==> config.mk <==
export PLATFORM = asap7
export DESIGN_NAME = reg_write_arbiter
export DESIGN_NICKNAME = d
export VERILOG_FILES = /design/src/rtl/reg_write_arbiter.sv
export SDC_FILE = /design/constraint.sdc
export NUM_CORES = 1
export LEC_CHECK = 0
export ABC_AREA = 1
export ABC_CLOCK_PERIOD_IN_PS = 630
export BUFFER_PORTS_ARGS = -buffer_cell BUFx4_ASAP7_75t_R
export CAP_MARGIN = 20
export CORE_MARGIN = 1.5
export CORE_UTILIZATION = 50
export CORNER = WC
export CTS_CLUSTER_DIAMETER = 10
export DETAILED_ROUTE_END_ITERATION = 12
export PLACE_DENSITY_LB_ADDON = 0.25
export SETUP_SLACK_MARGIN = 15.0
export SYNTH_ARGS = -nofsm -noshare
export SYNTH_HDL_FRONTEND = slang
export SYNTH_SLANG_ARGS = --single-unit
==> constraint.sdc <==
# times in ps, capacitances in fF
create_clock -name CLK -period 630 [get_ports CLK]
set_input_delay 189 -clock CLK [delete_from_list [all_inputs] [get_ports CLK]]
set_output_delay 189 -clock CLK [all_outputs]
set_load 3 [all_outputs]
==> src/rtl/reg_write_arbiter.sv <==
// rtl/reg_write_arbiter.sv - round-robin arbiter for the register bank write port
//
// Two requesters (ALU writeback A, memory load M) share one write port of a
// NREGS x DW register bank. One winner is chosen per non-stalled edge; its data
// and address are registered and presented on the next cycle as the I bus plus
// a one-hot Write strobe.
//
// Ports:
//   CLK            system clock, all state on rising edge
//   Reset          synchronous active-high reset
//   Stall          suppresses any new grant this cycle
//   A_req/addr/data ALU write request, held until A_gnt
//   M_req/addr/data memory write request, held until M_gnt
//   A_gnt, M_gnt   one-cycle pulse: that side's write is on the bus this cycle
//   I              data bus to every bank register
//   Write          one-hot load strobe, bit k loads register k at next edge
//   last_m         1 when the most recent grant went to M (round-robin pointer)
//
// NREGS must equal 2**AW; every AW-bit address names a real register.

module reg_write_arbiter #(
  parameter int DW    = 16,
  parameter int NREGS = 8,
  parameter int AW    = 3
) (
  input  logic             CLK,
  input  logic             Reset,
  input  logic             Stall,
  input  logic             A_req,
  input  logic [AW-1:0]    A_addr,
  input  logic [DW-1:0]    A_data,
  input  logic             M_req,
  input  logic [AW-1:0]    M_addr,
  input  logic [DW-1:0]    M_data,
  output logic             A_gnt,
  output logic             M_gnt,
  output logic [DW-1:0]    I,
  output logic [NREGS-1:0] Write,
  output logic             last_m
);

  logic             a_elig;
  logic             m_elig;
  logic             grant_a;
  logic             grant_m;
  logic [AW-1:0]    win_addr;
  logic [DW-1:0]    win_data;
  logic [NREGS-1:0] win_onehot;

  // A requester whose grant is on the bus this cycle is still showing the
  // request it was just granted for, so it sits out one decision. This is what
  // prevents double grants and yields the forced gap between back-to-back
  // writes from one side.
  always_comb begin
    a_elig  = A_req & ~A_gnt;
    m_elig  = M_req & ~M_gnt;
    grant_a = 1'b0;
    grant_m = 1'b0;
    if (!Stall) begin
      // On a tie the side that did not win last time goes first.
      if (a_elig && (!m_elig || last_m)) begin
        grant_a = 1'b1;
      end else if (m_elig) begin
        grant_m = 1'b1;
      end
    end
  end

  always_comb begin
    win_addr = grant_m ? M_addr : A_addr;
    win_data = grant_m ? M_data : A_data;
    win_onehot = '0;
    win_onehot[win_addr] = 1'b1;
  end

  always_ff @(posedge CLK) begin
    if (Reset) begin
      A_gnt  <= 1'b0;
      M_gnt  <= 1'b0;
      Write  <= '0;
      I      <= '0;
      last_m <= 1'b1;
    end else begin
      A_gnt <= grant_a;
      M_gnt <= grant_m;
      if (grant_a || grant_m) begin
        Write  <= win_onehot;
        I      <= win_data;
        last_m <= grant_m;
      end else begin
        // I keeps its last value: the bank ignores it while Write is zero.
        Write <= '0;
      end
    end
  end

endmodule
==> results of run 1 <==
==> Yosys cell counts <==
cell type,count
INVx1,48
OAI21x1,39
DFFHQNx1,27
NAND3x1,21
NAND2x1,14
NAND2x2,12
NOR2x1,12
AOI21x1,6
AND2x2,2
AND3x1,2
BUFx12f,2
BUFx6f,2
INVx2,2
BUFx2,1
BUFx3,1
INVx4,1
NOR2x2,1
OA21x2,1
OR3x1,1
==> registers in the layout, summed over array words and instances, names as in the netlist <==
name    cells
A_gnt       1
I          16
M_gnt       1
Write       8
last_m      1
==> layout by cell type (no fill, tap or decap), drive strengths merged <==
master	instances
NOR2	13
BUF	77
NAND2	26
OR3	1
INV	51
OAI21	39
AND2	2
NAND3	21
AOI21	6
OA21	1
DFFHQN	27
AND3	2
==> layout make-up <==
cell class	instances	area, sq um
fill	266	14.4
multi-input combinational	111	13.3
sequential	27	7.87
timing repair buffer	73	7.36
inverter	51	2.30
tap	50	1.46
clock buffer	4	0.292
==> worst min-delay path, delay by kind of cell, from the launching register on <==
family	cells	cell delay, ps
flops	1	84
buf+inv	1	19
compound gates	2	32
==> routing by layer <==
layer / vias up / share of wire, % / routed length [um]
M1: 739 / - / -
M7: - / 0 / 0
M3: 88 / 46 / 211
M6: 0 / 0 / 0
M4: 42 / 9.6 / 44
M5: 0 / 9.8 / 45
M2: 860 / 34 / 157
==> worst paths after layout <==
check / from / end / slack (ps) / depth (start not counted)
worst max-delay path: M_req / I[11] / 148 / 8
worst min-delay path: I[12] / I[12] / 102 / 3
worst max register to register: M_gnt / I[11] / 166 / 7
worst min register to register: I[12] / I[12] / 102 / 3
==> cell families after synthesis <==
logic type             count (synthesis)  share of synthesized area (%)
AOI/OAI and AO/OA                     46                           21.9
buffers and inverters                 57                           13.4
DFF                                   27                           32.2
and+or+nand+nor                       65                           32.6
==> report_power, final <==
part           leakage, nW  switching (mW)  total [mW]  internal, mW
Sequential            72.6        0.000977      0.0442        0.0431
Clock                 3.77          0.0114      0.0165       0.00506
Combinational          324          0.0179      0.0324        0.0142
==> metrics by stage <==
step	util [%]	total power, mW	area, sq um	hold slack (ps)	worst slack (ps)
finish	69.4	0.0930	32.6	102	148
CTS	69.4	0.0937	32.6	102	151
detailed placement	68.7	0.0785	32.3	103	68.2
floorplan	-	0.0672	24.5	117	156
global route	69.4	0.0964	32.6	109	137
global placement	68.7	0.0783	32.3	100	76.0
==> summary.md, run 1 <==
| Metric | Value |
|---|---|
| Status | finished, final reports clean |
| Worst skew pair latency | 75 ps |
| DRC Markers | 0 |
| Non-filler cells, final | 316 |
| CP max stage delay | 81 ps |
| Final hold vios | 0 |
| Worst min-delay path category | reg2reg |
| Die Width | 10.0 um |
| GR Util M3 | 11.4% |
| Startpoint Class | input pin |
| Core area | 47.0 sq um |
| Worst Path Class, Setup | in2reg |
| Final Net Count | 310 |
| Num CTS Buffers | 3 |
| Diode count | 0 |
| WP buf/inv | 2 |
| Worst Path Required | 682 ps |
| Starting Density | 52.1% |
| Area of the die | 99.9 sq um |
| Ranking of synthesized cells by area | DFFHQNx1 32%, OAI21x1 19%, NAND3x1 14%, INVx1 8.6%, NAND2x2 7.1% |
| Pleak | 401 nW |
| Clock sinks | 27 |
| # setup viols final | 0 |
| Largest net degree at the start of global routing | 21 |
| Layout Area Growth over Synthesis | 33.2% |
| Top cell type's share of synthesized area | 32.2% |
| Post-Route WL | 459 um |
| Vias/cell | 5.47 |
| Hold-fix buffers at CTS | 0 |
| Syn Area/Cell | 0.126 sq um |
| DR WL/cell | 1.45 um |
| Synthesized instance count | 195 |
| Routed Antenna Nets | 0 |
| Peak supply drop | 951 uV |
| Critical Path AT | 534 ps |
| Final HPWL DP | 397 um |
| First-pass GRT wire length | 763 um |
| Port bufs | 69 |
| GRT M2 Usage | 11.4% |
| Setup TNS | 0 ps |
| Setup crit end kind | flop |
| Power per cell area | 2850 nW/um^2 |
| Worst-path cell chain | BUFx4 > NAND2x2 > OAI21x1 > NAND2x2 > BUFx3 > NAND2x1 > OAI21x1 > OAI21x1 |
| Seq/Total Area, Yosys | 32.2% |
| DRT Pass-1 Iters | 3 |
| Grt M4 use | 2.73% |
| Syn Nets | 238 |
| Gr ovfl total | 0 |
| Skew final | 6.66 ps |
| GP Congestion | 0.496 |
| Global route hottest layer | M2 |
| Vias | 1729 |
| Part of the cycle the worst path needs | 76.5% |
| GRT Overall Usage | 5.94% |
| Chip height | 10.0 um |
| Cell Area, Synth | 24.5 sq um |
| Crit-path slowest cell | OAI21x1 |
| Crit-path max FO | 20 |
| F_max | 2080 MHz |
| I/O pin total | 70 |
| RSZ-0062 raised after global routing | no |
| CP top delay family | compound AO/OA/AOI/OAI gates |
| Max-capacitance violation count | 0 |
| Vias in the first global route | 1777 |
| CTS tree | done |
| CTS root buf | BUFx2 |
| Max-slew headroom | 51.4% |
| Clock Tree Buf Depth | 2 |
| Share of post-route cells with drive strength above 1 | 36.1% |
| Count of different cell masters after synthesis | 19 |
| Area leader, netlist | DFFHQNx1 |
| Post-synthesis register bit count | 27 |
| Pins over their slew limit | 0 |
| Row count | 25 |
| DR iter-0 viols | 23 |
| H-tree depth | 1 |
| Final Critical Period | 482 ps |
| Most used cell, CP | OAI21x1 |
| Clk slew on worst S/H paths | 67 ps |
| Worst Tran Pin Value | 155 ps |
| Post-CTS resize count | 0 |
| Yosys warnings | 1 |
| Post-CTS Setup Inserts | 0 |
| Placed cell count | 312 |
Note: power is estimated with default switching activity, not from simulation.
==> inputs of run 2 (changes only) <==
--- a/config.mk
+++ b/config.mk
@@ -5,12 +5,12 @@
 export SDC_FILE = /design/constraint.sdc
 export NUM_CORES = 1
 export LEC_CHECK = 0
-export ABC_AREA = 1
-export ABC_CLOCK_PERIOD_IN_PS = 630
+export ABC_AREA = 0
+export ABC_CLOCK_PERIOD_IN_PS = 460
 export BUFFER_PORTS_ARGS = -buffer_cell BUFx4_ASAP7_75t_R
 export CAP_MARGIN = 20
 export CORE_MARGIN = 1.5
-export CORE_UTILIZATION = 50
+export CORE_UTILIZATION = 49
 export CORNER = WC
 export CTS_CLUSTER_DIAMETER = 10
 export DETAILED_ROUTE_END_ITERATION = 12
==> constraint.sdc (replaced) <==
# times in ps, capacitances in fF
create_clock -name CLK -period 460 [get_ports CLK]
set_input_delay 138 -clock CLK [delete_from_list [all_inputs] [get_ports CLK]]
set_output_delay 138 -clock CLK [all_outputs]
set_load 3 [all_outputs]
==> run 2 against run 1 <==
Against the previous run: final cell count decreased by 11%; synthesized cell count down 12%; combinational power rose by 18%; area after synthesis decreased by 15%; non-clock buffer count down 1; critical endpoint is now last_m; worst hold slack lost 1.4 ps; count of clock-buffer cells in the layout unchanged; routed wire length fell by 5.2%; utilization up 1.2 points; die area fell by 9.6%.
==> summary.md, run 2 <==
| Metric | Value |
|---|---|
| Primary FF master, synth | DFFHQNx1 |
| CP top delay family | flip-flops |
| Final hold vios | 0 |
| Max-capacitance violation count | 0 |
| Largest register FFs | 16 |
| F_max | 2480 MHz |
| Dpl ws | 23.5 ps |
| Count of different cell masters after synthesis | 22 |
| CP max stage delay | 112 ps |
| Launch point of the worst path | last_m |
| Routed Antenna Nets | 0 |
| Worst skew pair latency | 77 ps |
| WP buf/inv | 2 |
| Final Net Count | 278 |
| # setup viols final | 0 |
| Most flops, register | I |
| Seq/Total Area, Yosys | 37.9% |
| Starting Density | 51.6% |
| Synthesized instance count | 171 |
| Skew final | 9.37 ps |
| Area of the die | 90.4 sq um |
| Vias | 1613 |
| Layout Area Growth over Synthesis | 36.9% |
| Die Width | 9.51 um |
| Setup TNS | 0 ps |
| Setup crit end kind | output port |
| H-tree depth | 1 |
| Yosys warnings | 1 |
| Crit-path slowest cell | DFFHQNx1 |
| DR WL/cell | 1.55 um |
| Most numerous cell in the Yosys netlist | INVx1 |
| Worst Path Class, Setup | reg2out |
| Setup ws final | 57.5 ps |
| Ranking of synthesized cells by area | DFFHQNx1 38%, OA21x2 9.8%, AOI21x1 9.6%, AO21x1 8.4%, AND2x2 7.2% |
| Min Hold Slack | 100 ps |
| Share of post-route cells with drive strength above 1 | 53.8% |
| Clk slew on worst S/H paths | 72 ps |
| Vias in the first global route | 1594 |
| Chip height | 9.51 um |
| Num CTS Buffers | 3 |
| Global route hottest layer | M2 |
| DR iter-0 viols | 27 |
| Diode count | 0 |
| RSZ-0062 raised after global routing | no |
| Status | finished, final reports clean |
| Area leader, netlist | DFFHQNx1 |
| Worst min-delay path category | reg2reg |
| GRT M2 Usage | 12.4% |
| Post-CTS resize count | 0 |
| Post-synthesis register bit count | 27 |
| DRT Pass-1 Iters | 2 |
| Startpoint Class | flop |
| CTS tree | done |
| GP Congestion | 0.496 |
| Worst-path cell chain | INVx2 > BUFx4 |
| Max-slew headroom | 47.9% |
| Vias/cell | 5.76 |
| Largest net degree at the start of global routing | 24 |
| Pleak | 390 nW |
| Core area | 40.2 sq um |
| First-pass GRT wire length | 692 um |
| FFs w/ async S/R, synth | 0% |
| DRC Markers | 0 |
| Final HPWL DP | 364 um |
| Cell Area, Synth | 20.7 sq um |
| I/O pin total | 70 |
| Power per cell area | 4510 nW/um^2 |
| Clock sinks | 27 |
| Top cell type's share of synthesized area | 37.9% |
| Most frequent cells after synthesis | 32 x INVx1, 27 x DFFHQNx1, 20 x AO21x1, 20 x OA21x2 |
| Commonest non-fill, non-tap cell in the layout | BUFx4 |
| Critical Path AT | 264 ps |
| Final Critical Period | 402 ps |
| Biggest regs | I (16), Write (8) |
| Post-Route WL | 435 um |
| Syn Nets | 214 |
| Highest-count cells in the layout ignoring fill and taps | 69 x BUFx4, 32 x INVx1, 27 x DFFHQNx1, 20 x OA21x2, 19 x AO21x1 |
| Hold-fix buffers at CTS | 0 |
| Row count | 23 |
| Worst Tran Pin Value | 167 ps |
| Syn Area/Cell | 0.121 sq um |
| Gr ovfl total | 0 |
| Port bufs | 69 |
| GRT Overall Usage | 5.94% |
| Hold Crit Start | I[7] |
| FILL cells | 212 |
| Part of the cycle the worst path needs | 87.5% |
| Worst Path Required | 322 ps |
| Pins over their slew limit | 0 |
| CTS root buf | BUFx2 |
| Peak supply drop | 2210 uV |
| Final Util | 70.6% |
| GR Util M3 | 10.3% |
| Post-CTS Setup Inserts | 0 |
| Clock Tree Buf Depth | 2 |
| Grt M4 use | 3.15% |
| Worst r2r src | M_gnt |
| Total chip power | 0.128 mW |
| Crit-path max FO | 4 |
run 2: cells by family after synthesis:
| kind of cell | after synthesis | share of synthesized area [%] |
|---|---|---|
| flops | 27 | 37.9 |
| buf+inv | 46 | 14.1 |
| compound gates | 66 | 33.9 |
| simple gates | 32 | 14.1 |
run 2: path summary, 6_finish.rpt:
check	to	slack [ps]	cells after the start
max	last_m	58	2
min	I[7]	100	2
max reg2reg	Write[7]	80	4
min reg2reg	I[7]	100	2
run 2: stage by stage:
stage               cells  instance area (sq um)
floorplan             171                   20.7
global placement      276                   28.0
detailed placement    276                   28.0
CTS                   280                   28.4
global route          280                   28.4
finish                280                   28.4
run 2: final cells by class:
type	count	area [sq um]	share of cell area [%]
multi-input cells	98	9.96	35.1
clock buffers	4	0.423	1.49
inverters	33	1.46	5.13
well taps	46	1.34	4.72
repair buffers	72	7.35	25.9
flip-flops and latches	27	7.87	27.7
run 2: layer usage:
layer  share of wire, %  wire (um)  vias up
M7                    0          0        -
M1                    -          -      679
M6                    0          0        0
M5                  9.9         43        0
M4                   11         49       40
M2                   40        172      788
M3                   39        170      106
run 2: report_power, final:
| part | leakage [nW] | switching [mW] | internal [mW] | total, mW |
|---|---|---|---|---|
| registers | 73.8 | 0.00245 | 0.0588 | 0.0613 |
| logic | 309 | 0.0156 | 0.0222 | 0.0381 |
| clock network | 7.07 | 0.0161 | 0.0125 | 0.0286 |
| total | 390 | 0.0341 | 0.0934 | 0.128 |
run 2: tightest hold or removal path, delay by kind of cell, from the launching register on:
| family | cells | cell delay (ps) |
|---|---|---|
| flip-flops | 1 | 90 |
| AO/OA/AOI/OAI | 2 | 43 |
